### src/rtl/mem_access_unit_pkg.sv
// Shared definitions for the MEM-stage load/store unit: op codes, FSM states,
// byte-enable constants and lane helpers used by both the top and load_lane_ext.
package mem_access_unit_pkg;

    typedef enum logic [2:0] {
        OP_LW  = 3'd0,
        OP_LH  = 3'd1,
        OP_LHU = 3'd2,
        OP_LB  = 3'd3,
        OP_LBU = 3'd4,
        OP_SW  = 3'd5,
        OP_SH  = 3'd6,
        OP_SB  = 3'd7
    } op_e;

    typedef enum logic [1:0] {
        S_IDLE  = 2'd0,
        S_ISSUE = 2'd1,
        S_WAIT  = 2'd2,
        S_RESP  = 2'd3
    } state_e;

    localparam logic [3:0] BE_WORD = 4'b1111;
    localparam logic [3:0] BE_HALF = 4'b0011;
    localparam logic [3:0] BE_BYTE = 4'b0001;

    function automatic logic is_store(op_e op);
        return (op == OP_SW) || (op == OP_SH) || (op == OP_SB);
    endfunction

    function automatic logic is_word(op_e op);
        return (op == OP_LW) || (op == OP_SW);
    endfunction

    function automatic logic is_half(op_e op);
        return (op == OP_LH) || (op == OP_LHU) || (op == OP_SH);
    endfunction

    function automatic logic misaligned(op_e op, logic [1:0] a);
        if (is_word(op)) return a != 2'b00;
        if (is_half(op)) return a[0];
        return 1'b0;
    endfunction

    // Lane actually used: low bits below the access size are dropped.
    function automatic logic [1:0] eff_lane(op_e op, logic [1:0] a);
        if (is_word(op)) return 2'b00;
        if (is_half(op)) return {a[1], 1'b0};
        return a;
    endfunction

    function automatic logic [3:0] lane_be(op_e op, logic [1:0] lane);
        if (is_word(op)) return BE_WORD;
        if (is_half(op)) return BE_HALF << lane;
        return BE_BYTE << lane;
    endfunction

    function automatic logic [31:0] lane_data(op_e op, logic [31:0] w);
        if (is_word(op)) return w;
        if (is_half(op)) return {2{w[15:0]}};
        return {4{w[7:0]}};
    endfunction

endpackage

### src/rtl/mem_access_unit_load_lane_ext.sv
// Picks the addressed byte/half lane out of a returned word and sign- or
// zero-extends it to 32 bits according to the load op.
module load_lane_ext
    import mem_access_unit_pkg::*;
(
    input  logic [31:0] rdata,
    input  logic [1:0]  addr,
    input  logic [2:0]  op,
    output logic [31:0] data
);

    logic [7:0]  byte_sel;
    logic [15:0] half_sel;

    always_comb begin
        byte_sel = rdata[7:0];
        case (addr)
            2'd1:    byte_sel = rdata[15:8];
            2'd2:    byte_sel = rdata[23:16];
            2'd3:    byte_sel = rdata[31:24];
            default: byte_sel = rdata[7:0];
        endcase
        half_sel = addr[1] ? rdata[31:16] : rdata[15:0];
    end

    always_comb begin
        data = rdata;
        case (op_e'(op))
            OP_LB:   data = {{24{byte_sel[7]}}, byte_sel};
            OP_LBU:  data = {24'h0, byte_sel};
            OP_LH:   data = {{16{half_sel[15]}}, half_sel};
            OP_LHU:  data = {16'h0, half_sel};
            default: data = rdata;
        endcase
    end

endmodule

### src/rtl/mem_access_unit.sv
// MEM-stage load/store engine: one outstanding request, byte-lane store packing,
// lane-extracting loads and a wait timeout. Define MISALIGN_TRAP_EN to trap
// misaligned half/word accesses instead of silently aligning them.
module mem_access_unit
    import mem_access_unit_pkg::*;
#(
    parameter int ADDR_W      = 32,
    parameter int MEM_LAT_MAX = 15
) (
    input  logic              clk,
    input  logic              reset,
    input  logic              req_valid,
    output logic              req_ready,
    input  logic [2:0]        req_op,
    input  logic [ADDR_W-1:0] req_addr,
    input  logic [31:0]       req_wdata,
    input  logic [4:0]        req_rd,
    output logic              mem_valid,
    input  logic              mem_ready,
    output logic              mem_we,
    output logic [ADDR_W-1:0] mem_addr,
    output logic [3:0]        mem_be,
    output logic [31:0]       mem_wdata,
    input  logic              mem_rvalid,
    input  logic [31:0]       mem_rdata,
    output logic              rsp_valid,
    output logic [31:0]       rsp_data,
    output logic [4:0]        rsp_rd,
    output logic              rsp_err
);

    localparam int CNT_W = $clog2(MEM_LAT_MAX + 1);

    state_e            state_q, state_d;
    op_e               op_q;
    logic [ADDR_W-1:0] addr_q;
    logic [1:0]        lane_q;
    logic [3:0]        be_q;
    logic [31:0]       wd_q;
    logic [4:0]        rd_q;
    logic [31:0]       data_q;
    logic              err_q;
    logic [CNT_W-1:0]  cnt_q;
    logic [31:0]       ext_data;
    logic              trap, accept, capture, timeout;
    op_e               op_in;
    logic [1:0]        lane_in;

    assign op_in   = op_e'(req_op);
    assign lane_in = eff_lane(op_in, req_addr[1:0]);

`ifdef MISALIGN_TRAP_EN
    assign trap = misaligned(op_in, req_addr[1:0]);
`else
    assign trap = 1'b0;
`endif

    load_lane_ext u_ext (
        .rdata (mem_rdata),
        .addr  (lane_q),
        .op    (op_q),
        .data  (ext_data)
    );

    always_ff @(posedge clk or negedge reset) begin
        if (!reset) state_q <= S_IDLE;
        else        state_q <= state_d;
    end

    always_comb begin
        state_d = state_q;
        accept  = 1'b0;
        capture = 1'b0;
        timeout = 1'b0;
        case (state_q)
            S_IDLE: if (req_valid) begin
                accept  = 1'b1;
                state_d = trap ? S_RESP : S_ISSUE;
            end
            S_ISSUE: if (mem_ready) state_d = is_store(op_q) ? S_RESP : S_WAIT;
            S_WAIT: begin
                // Data arriving on the limit cycle still counts as a hit.
                if (mem_rvalid) begin
                    capture = 1'b1;
                    state_d = S_RESP;
                end else if (cnt_q == CNT_W'(MEM_LAT_MAX - 1)) begin
                    timeout = 1'b1;
                    state_d = S_RESP;
                end
            end
            S_RESP:  state_d = S_IDLE;
            default: state_d = S_IDLE;
        endcase
    end

    always_ff @(posedge clk or negedge reset) begin
        if (!reset) begin
            op_q   <= OP_LW;
            addr_q <= '0;
            lane_q <= 2'b00;
            be_q   <= 4'b0000;
            wd_q   <= 32'h0;
            rd_q   <= 5'd0;
            data_q <= 32'h0;
            err_q  <= 1'b0;
            cnt_q  <= '0;
        end else begin
            if (accept) begin
                op_q   <= op_in;
                addr_q <= {req_addr[ADDR_W-1:2], 2'b00};
                lane_q <= lane_in;
                be_q   <= lane_be(op_in, lane_in);
                wd_q   <= lane_data(op_in, req_wdata);
                rd_q   <= req_rd;
                data_q <= 32'h0;
                err_q  <= trap;
                cnt_q  <= '0;
            end
            if (state_q == S_WAIT) cnt_q <= cnt_q + CNT_W'(1);
            if (capture) begin
                data_q <= ext_data;
                err_q  <= 1'b0;
            end
            if (timeout) begin
                data_q <= 32'h0;
                err_q  <= 1'b1;
            end
        end
    end

    assign req_ready = (state_q == S_IDLE);
    assign mem_valid = (state_q == S_ISSUE);
    assign mem_we    = (state_q == S_ISSUE) && is_store(op_q);
    assign mem_addr  = addr_q;
    assign mem_be    = be_q;
    assign mem_wdata = wd_q;
    assign rsp_valid = (state_q == S_RESP);
    assign rsp_data  = data_q;
    assign rsp_rd    = rd_q;
    assign rsp_err   = err_q;

endmodule

### config.mk
export PLATFORM = ihp-sg13g2
export DESIGN_NAME = mem_access_unit
export DESIGN_NICKNAME = d
export VERILOG_FILES = /design/src/rtl/mem_access_unit_pkg.sv /design/src/rtl/mem_access_unit_load_lane_ext.sv /design/src/rtl/mem_access_unit.sv
export SDC_FILE = /design/constraint.sdc
export NUM_CORES = 1
export LEC_CHECK = 0
export BUFFER_PORTS_ARGS = -buffer_cell sg13g2_buf_2
export CAP_MARGIN = 0
export CORE_UTILIZATION = 30
export CTS_CLUSTER_SIZE = 8
export DETAILED_ROUTE_END_ITERATION = 10
export SLEW_MARGIN = 20
export SYNTH_ARGS = -nofsm -noshare
export SYNTH_HDL_FRONTEND = slang
export SYNTH_SLANG_ARGS = --single-unit
export TNS_END_PERCENT = 20
### constraint.sdc
create_clock -name clk -period 1.5 [get_ports clk]
set_clock_uncertainty 0.2 [all_clocks]
set_input_delay 0.3 -clock clk [delete_from_list [all_inputs] [get_ports clk]]
set_output_delay 0.3 -clock clk [all_outputs]
set_load 0.05 [all_outputs]
# Yosys cells after proc, flatten, opt, wreduce, memory -nomap -nowiden
# Cells that the tools add are included.
[classes]
add_sub_neg = 1
eq_ne = 21
shifts = 2
muxes = 42
reduce_logical = 11
[ops]
columns = ["op", "n"]
rows = [
  ["$mux 32", 7],
  ["$pmux 32 s4", 1],
  ["$mux 4", 6],
  ["$pmux 8 s3", 1],
  ["$eq 3x3->1 const B", 6],
  ["$mux 1", 17],
  ["$mux 16", 1],
  ["$mux 2", 8],
  ["$eq 3x2->1 const B", 3],
  ["$eq 2x2->1 const B", 4],
  ["$pmux 2 s4", 1],
  ["$eq 3x1->1 const B", 2],
  ["$logic_or 1x1->1", 5],
  ["$add 4x1->4 const B", 1],
  ["$eq 2x1->1 const B", 2],
  ["$eq 4x4->1 const B", 1],
  ["$shl 1x2->4 const A", 1],
  ["$shl 2x2->4 const A", 1],
  ["$logic_not 3->1", 1],
  ["$ne 3x3->1 const B", 1],
  ["$reduce_and 3->1", 1],
  ["$reduce_bool 3->1", 1],
  ["$logic_not 2->1", 1],
  ["$ne 2x1->1 const B", 1],
  ["other kinds (3)", 3],
]
[totals]
ff_bits = 115
input_bits = 109
out_inout_bits = 110

# Longest topological paths before layout
# Gate-level depths: netlist (run 1).
[logic_depth]
word_depth = 11
depth_mapped = 10
mapped_depth_nobuf = 5

# Cells and area by module
# A second synthesis (run 1) with hierarchy kept.
[unflattened]
hier_cells = 591
area_unflattened_um2 = 10851.7
[modules_own_cells]
columns = ["module", "n_inst", "cells_each", "area_each_um2"]
rows = [
  ["mem_access_unit", 1, 444, 9260.5],
  ["load_lane_ext", 1, 147, 1591.2],
]

# Worst setup path after synthesis (run 1)
# Ideal clock, no wire load.
[synth_path]
path_type = "register to register"
start = "reg state_q[0]"
end = "reg state_q[0]"
setup_ns = 0.130
t_arrival_ns = 1.329
required_ns = 1.170
slack_ns = -0.159
path_stages_with_launch = 7
n_path_buf = 1
period_less_slack_ns = 1.659
path_cell_list = "dfrbpq_1 buf_2 nor2b_1 nand2_1 nor2_1 a21oi_1 o21ai_1"
[synth_via]
elab_chain_cells = 3
word_cells_on_any_way = 9
[synth_lines]
columns = ["element", "line", "source"]
rows = [
  ["from (decl)", "mem_access_unit.sv:34", "state_e state_q, state_d;"],
  ["from (signal assigned)", "mem_access_unit.sv:67", "else state_q <= state_d;"],
  ["$eq 2x1->1 (*)", "--", ""],
  ["via mem_valid", "mem_access_unit.sv:18", "output logic mem_valid,"],
  ["$ne 2x1->1 (no source line)", "--", ""],
  ["$reduce_and 3->1 (no source line)", "--", ""],
]
# Mark *: on every way through the listed nets, which the timed path passes. The rest lies on a longest branch.
# A chain may end at the register's enable or synchronous reset.

# Worst setup path in the final report (run 1)
[layout_path]
start = "reg state_q[1]"
end = "out mem_we"
[layout_via]
elab_chain_cells = 2
[layout_lines]
columns = ["element", "line", "source"]
rows = [
  ["$eq 2x1->1", "mem_access_unit.sv:133", "assign mem_we = (state_q == S_ISSUE) && is_store(op_q);"],
  ["$logic_and 1x1->1", "mem_access_unit.sv:133", ""],
  ["to (decl)", "mem_access_unit.sv:20", "output logic mem_we,"],
]
# No other way between the ends.

==> impl_metrics.yaml, run 1 <==
run_status:
  outcome: "complete, but fails checks"
  violations: "fanout limit"
sta:
  setup_viol: 0
  drv_slew: 0
  period_share_pct: 98.8
  hold_viol_final: 0
  slew_headroom_pct: 87.1
  fmax_mhz: 675
  rsz0062_at_grt: "yes"
  tightest_slew_ns: 0.323
  setup_slack_ns: 0.0179
  drv_fanout: 1
  post-route-min-period_ns: 1.48
drt:
  route.detailed.drc: 0
  vias: 5583
  firstDrtPassIters: 4
  wl_per_cell_um: 30.0
  ant_nets: 0
  viasPerCell: 5.82
  wirelength_um: 28800
  drtIter0Drc: 261
flow_run:
  cap_violations: 0
critical_path:
  cp-start-kind: "flip-flop"
  ff2ff_path_depth: 7
  worstSetupPathType: "flip-flop to primary output"
  crit_path_top_delay_cell: "dfrbpq_2"
  cp_cell_sequence: "buf_8 > nor2b_2 > nand2_2 > nor2_2 > buf_8"
  critPathRequiredTime_ns: 1.00
  path_common_cell: "buf_8"
  max_stage_delay_ns: 0.20
  rrSetupSlack_ns: 0.11
  worstReg2RegStart: "op_q[0]"
  reg2reg_to: "rsp_data[19]"
  crit_fanout: 4
  crit_arrival_ns: 0.98
  end_kind: "primary output"
floorplanning:
  die_y_um: 219
  dieArea_um2: 47700
  die_x_um: 219
  fp-row-count: 48
  initial_utilization_pct: 30.4
  ios: 219
  nWellTaps: 0
  core_um2: 33200
global_routing:
  grt_pass1_vias: 5819
  grt_util_all_layers_pct: 7.98
  grt_max_degree: 17
  grtUsagemetal4_pct: 0.0830
  grt_pass1_wl_um: 42800
  antenna_found_initial: 0
  overflow: 0
  use_metal2_pct: 21.6
  metal3_usage_pct: 11.4
  top_usage_layer: "Metal2"
hold_path:
  hold_start: "req_wdata[11]"
  hold_path_class: "input port to flip-flop"
  min_to: "mem_wdata[11]"
  hold-path-cell-count: 3
power_and_ir_drop:
  vdd_drop_max_mv: 24.6
  p_per_area_nw_per_um2: 1100
  leakage_nw: 1240
  power_mw: 17.4
synthesis:
  ys_warn_count: 1
  synth_seq_area_share_pct: 55.8
  synth_comb_area_leader: "compound AO/OA/AOI/OAI gates"
  yosysTopAreaCell: "dfrbpq_1"
  synth_cells: 533
  ys_types: 29
  synth.area.mux_share_pct: 13.3
  synth_compound_area_share_pct: 13.4
  yosys.area.top_type_share_pct: 55.8
  synth_area_leaders: "dfrbpq_1 (56%), mux2_1 (13%), nand2_1 (5.0%), o21ai_1 (4.5%), a22oi_1 (4.3%)"
  yosys.area_share.xor_xnor_pct: 0.287
  ys_seq_elements: 115
  synthesis.area_um2: 10100
  synth-simple-area-share_pct: 11.6
  synth.avg_cell_area_um2: 19.0
finish:
  areaGrowthSynthToFinish_pct: 56.1
  nNetsFinal: 1058
  layout_commonest_cell: "buf_2"
  num-fill-cells: 1866
  drive_gt1_share_pct: 31.8
  fin_cells: 960
  final_util_pct: 47.5
  final_cell_mix: "buf_2 (227), dfrbpq_1 (112), dlygate4sd3_1 (104)"
  antenna_cells: 0
place:
  hpwlAfterDp_um: 21100
  dp_cells: 787
  port_buffers: 216
  gp_congestion: 0.506
  place_ws_ns: 0.0457
clocking:
  cts.sinks: 115
  numCtsBuffers: 49
  cts_tree: "done"
  cts.reportedPaths.clkPinSlew_ns: 0.02
  htreeDepth: 5
  clock-root-buffer: "buf_8"
  clockBufferDepth: 3
  clock_latency_ns: 0.36
## worst max-delay path by stage
stage                             start             to  slack (ns)  cells after the start
final                        state_q[1]         mem_we        0.02                      5
after global routing         state_q[1]         mem_we       -0.05                      5
after CTS                    state_q[1]         mem_we       0.006                      5
after detailed placement      req_op[0]  mem_wdata[20]        0.05                      7
after global placement    mem_rdata[31]   rsp_data[27]        0.08                      7
after floorplan              state_q[0]     state_q[0]        0.02                      6
## cell type report
type,count,area [um2],share of cell area (%)
tie cells,2,14.5,0.0921
clock inverters,13,70.8,0.449
flip-flops and latches,115,5640,35.8
inverters,15,81.6,0.518
repair buffers,407,4540,28.8
clock buffers,49,1500,9.54
multi-input cells,359,3920,24.8
## layer usage
metal	wire, um	part of all wire (%)
Metal2	16000	56
Metal3	11300	39
Metal4	1460	5.0
Metal5	0	0
## power breakdown
part / internal (mW) / switching [mW]
Sequential: 6.12 / 0.548
Clock: 3.18 / 1.23
Combinational: 2.26 / 4.01
## Yosys cell counts
| library cell | n |
|---|---|
| dfrbpq_1 | 115 |
| xnor2_1 | 1 |
| and3_1 | 2 |
| nand2b_1 | 7 |
| o21ai_1 | 50 |
| nor2_1 | 22 |
| nor3_1 | 2 |
| a21o_1 | 5 |
| nor2b_1 | 7 |
| xor2_1 | 1 |
| buf_16 | 2 |
| nor4_1 | 1 |
| buf_4 | 2 |
| nand3_1 | 9 |
| buf_2 | 6 |
| nor2b_2 | 2 |
| buf_8 | 4 |
| and2_1 | 20 |
| buf_1 | 29 |
| a22oi_1 | 40 |
| mux2_1 | 72 |
| nor2_2 | 1 |
| tielo | 1 |
| mux4_1 | 1 |
| inv_1 | 15 |
| a21oi_1 | 44 |
| nand4_1 | 1 |
| nand2_1 | 70 |
| nor3_2 | 1 |
## state kept, by name, summed over array words and instances (netlist names)
register / flops
mem_wdata: 32
rsp_data: 32
mem_addr: 30
rsp_rd: 5
cnt_q: 4
mem_be: 4
op_q: 3
lane_q: 2
state_q: 2
rsp_err: 1
## stage by stage
stage / hold WS (ns) / cell area [um2] / setup TNS [ns]
after global routing: 0.0135 / 15800 / -0.0536
final: 0.0423 / 15800 / 0
after CTS: 0.0103 / 15600 / 0
after global placement: 0.0733 / 12400 / 0
after floorplan: 0.0829 / 10100 / 0
after detailed placement: 0.0752 / 12400 / 0
## repair_timing
item	CTS	global route
setup endpoints to repair	3	14
hold buffers	97	7
gates resized for setup	9	7
setup buffers	7	0
hold endpoints to repair	101	7
pin swaps	2	0
## critical path: cells and delay by family (launching register included)
family                 cells  cell delay [ns]
AND/OR/NAND/NOR            3             0.23
flip-flops                 1             0.20
buffers and inverters      2             0.20
## cell families after synthesis
kind of cell	count (synthesis)
flip-flops	115
other	1
buffers and inverters	58
AO/OA/AOI/OAI	139
multiplexers	73
AND/OR/NAND/NOR	145
XOR/XNOR	2
No activity file was read; power rests on OpenSTA's default activity.
==> inputs of run 2 (changes only) <==
--- a/config.mk
+++ b/config.mk
@@ -7,9 +7,11 @@
 export LEC_CHECK = 0
 export BUFFER_PORTS_ARGS = -buffer_cell sg13g2_buf_2
 export CAP_MARGIN = 0
-export CORE_UTILIZATION = 30
+export CORE_MARGIN = 18
+export CORE_UTILIZATION = 40
 export CTS_CLUSTER_SIZE = 8
 export DETAILED_ROUTE_END_ITERATION = 10
+export PLACE_DENSITY = 0.67
 export SLEW_MARGIN = 20
 export SYNTH_ARGS = -nofsm -noshare
 export SYNTH_HDL_FRONTEND = slang
==> constraint.sdc (replaced) <==
create_clock -name clk -period 1.84 [get_ports clk]
set_clock_uncertainty 0.2 [all_clocks]
set_input_delay 0.368 -clock clk [delete_from_list [all_inputs] [get_ports clk]]
set_output_delay 0.368 -clock clk [all_outputs]
set_load 0.05 [all_outputs]
==> run 2 against run 1 <==
  * The run still ends with fanout limit unresolved
  * Non-clock buffer count shrank 79
  * Die area shrank 20%
  * Global-route usage grew 1.4 points
  * Clock power shrank 18%
  * First-iteration DRC count grew 45%
  * Routed wire length shrank 5.5%
==> impl_metrics.yaml, run 2 (synthesis gave the netlist of run 1 again) <==
sta:
  slew_headroom_pct: 85.0
  fmax_mhz: 592
  tightest_slew_ns: 0.376
  period_share_pct: 91.8
  drv_slew: 0
  rsz0062_at_grt: "no"
  drv_fanout: 1
  post-route-min-period_ns: 1.69
  fin_setup_tns_ns: 0
  hold_viol_final: 0
  setup_viol: 0
floorplanning:
  die_x_um: 195
  fp-row-count: 41
  ios: 219
  core_um2: 24500
  dieArea_um2: 38000
  die_y_um: 195
  nWellTaps: 0
  initial_utilization_pct: 41.2
critical_path:
  cp_cell_sequence: "nor2b_2 > nand2_1 > nor2_2 > buf_4"
  reg2reg_to: "rsp_data[28]"
  worstReg2RegStart: "state_q[1]"
  crit_fanout: 8
  max_stage_delay_ns: 0.26
  worstSetupPathType: "flip-flop to primary output"
  critPathRequiredTime_ns: 1.27
  end_kind: "primary output"
  ff2ff_path_depth: 8
  rrSetupSlack_ns: 0.29
  crit_arrival_ns: 1.12
  crit_path_top_delay_cell: "dfrbpq_1"
  cp-start-kind: "flip-flop"
global_routing:
  grt_max_degree: 17
  grt_util_all_layers_pct: 9.42
  overflow: 0
  antenna_found_initial: 0
  grt_pass1_wl_um: 40900
  grt_pass1_vias: 5465
drt:
  wl_per_cell_um: 30.9
  route.detailed.drc: 0
  wl_metal2_um: 15600
  viasPerCell: 5.99
  vias: 5277
  top_layer: "Metal5"
  metal3_length_um: 10600
  ant_nets: 0
  wirelength_um: 27200
  wl_metal4_um: 1070
  drtIter0Drc: 379
  firstDrtPassIters: 5
power_and_ir_drop:
  power_frac_clock_pct: 26.0
  p_comb_share_pct: 34.5
  p_per_area_nw_per_um2: 963
  leakage_nw: 755
  vdd_drop_max_mv: 11.6
  internal-power_mw: 9.20
  swShare_pct: 33.7
  pwr-share-seq_pct: 39.5
  switchingPower_mw: 4.67
finish:
  layout_commonest_cell: "buf_2"
  final_cell_mix: "buf_2 (222), dfrbpq_1 (114), mux2_1 (72)"
  nNetsFinal: 979
  drive_gt1_share_pct: 32.1
  areaGrowthSynthToFinish_pct: 42.6
  fin_cells: 881
  antenna_cells: 0
clocking:
  clock_latency_ns: 0.37
  cts_tree: "done"
  htreeDepth: 5
  numCtsBuffers: 49
  cts.sinks: 115
  clockBufferDepth: 3
  cts.reportedPaths.clkPinSlew_ns: 0.02
  clock-root-buffer: "buf_8"
  cts_setup_buffers: 0
place:
  hpwlAfterDp_um: 21100
  port_buffers: 216
  dp_cells: 779
  gp_congestion: 0.570
hold_path:
  hold_start: "mem_rdata[10]"
  min_to: "rsp_data[10]"
  hold_path_class: "input port to flip-flop"
  hold-path-cell-count: 3
run_status:
  violations: "fanout limit"
  outcome: "complete, but fails checks"
flow_run:
  cap_violations: 0
run 2: per-stage QoR:
step | hold slack [ns] | utilization (%) | power (mW) | cell area (um2) | setup slack [ns]
2_1_floorplan | 0.0829 | - | 8.75 | 10100 | 0.128
3_3_place_gp | 0.0736 | 49.5 | 10.1 | 12200 | 0.244
3_5_place_dp | 0.0812 | 49.5 | 10.2 | 12200 | 0.227
4_1_cts | 0.000406 | 58.6 | 13.9 | 14400 | 0.0528
5_1_grt | 0.00138 | 58.7 | 14.4 | 14400 | 0.0520
6_report | 0.0196 | 58.7 | 13.9 | 14400 | 0.151
run 2: power groups by stage:
stage / clock network (mW) / logic, mW / registers (mW)
CTS: 3.62 / 4.77 / 5.49
global placement: 0 / 4.64 / 5.47
global route: 3.76 / 5.07 / 5.59
finish: 3.60 / 4.79 / 5.48
floorplan: 0 / 1.74 / 7.01
detailed placement: 0 / 4.70 / 5.50
run 2: repair_timing:
action | 4_1_cts | 5_1_grt
hold buffers | 39 | 1
resized for setup | 0 | 4
hold endpoints to repair | 41 | 1
endpoints found under the setup margin | 0 | 1
run 2: worst max-delay path, delay by kind of cell (launching register included):
kind | cells | cell delay (ns)
simple gates | 3 | 0.35
flops | 1 | 0.26
buf+inv | 1 | 0.15
run 2: routing by layer:
metal | vias up | GRT usage [%]
Metal1 | 2635 | -
Metal2 | 2469 | 26.4
Metal3 | 171 | 12.7
Metal4 | 2 | 0.278
Metal5 | - | 0
run 2: how the worst max path moves through the flow:
stage	cells after the start	end	slack (ns)	start
4_1_cts	5	mem_we	0.05	state_q[1]
5_1_grt	5	mem_we	0.05	state_q[1]
2_1_floorplan	4	mem_we	0.13	state_q[0]
6_report	4	mem_we	0.15	state_q[0]
3_3_place_gp	7	rsp_data[27]	0.24	mem_rvalid
3_5_place_dp	6	mem_wdata[14]	0.23	req_op[2]
run 2: area by class of cell:
class	instances	area, um2
Sequential cell	115	5640
Clock buffer	49	1500
Tie cell	2	14.5
Fill cell	1290	10100
Clock inverter	13	70.8
Inverter	15	81.6
Timing Repair Buffer	328	3190
Multi-Input combinational cell	359	3910
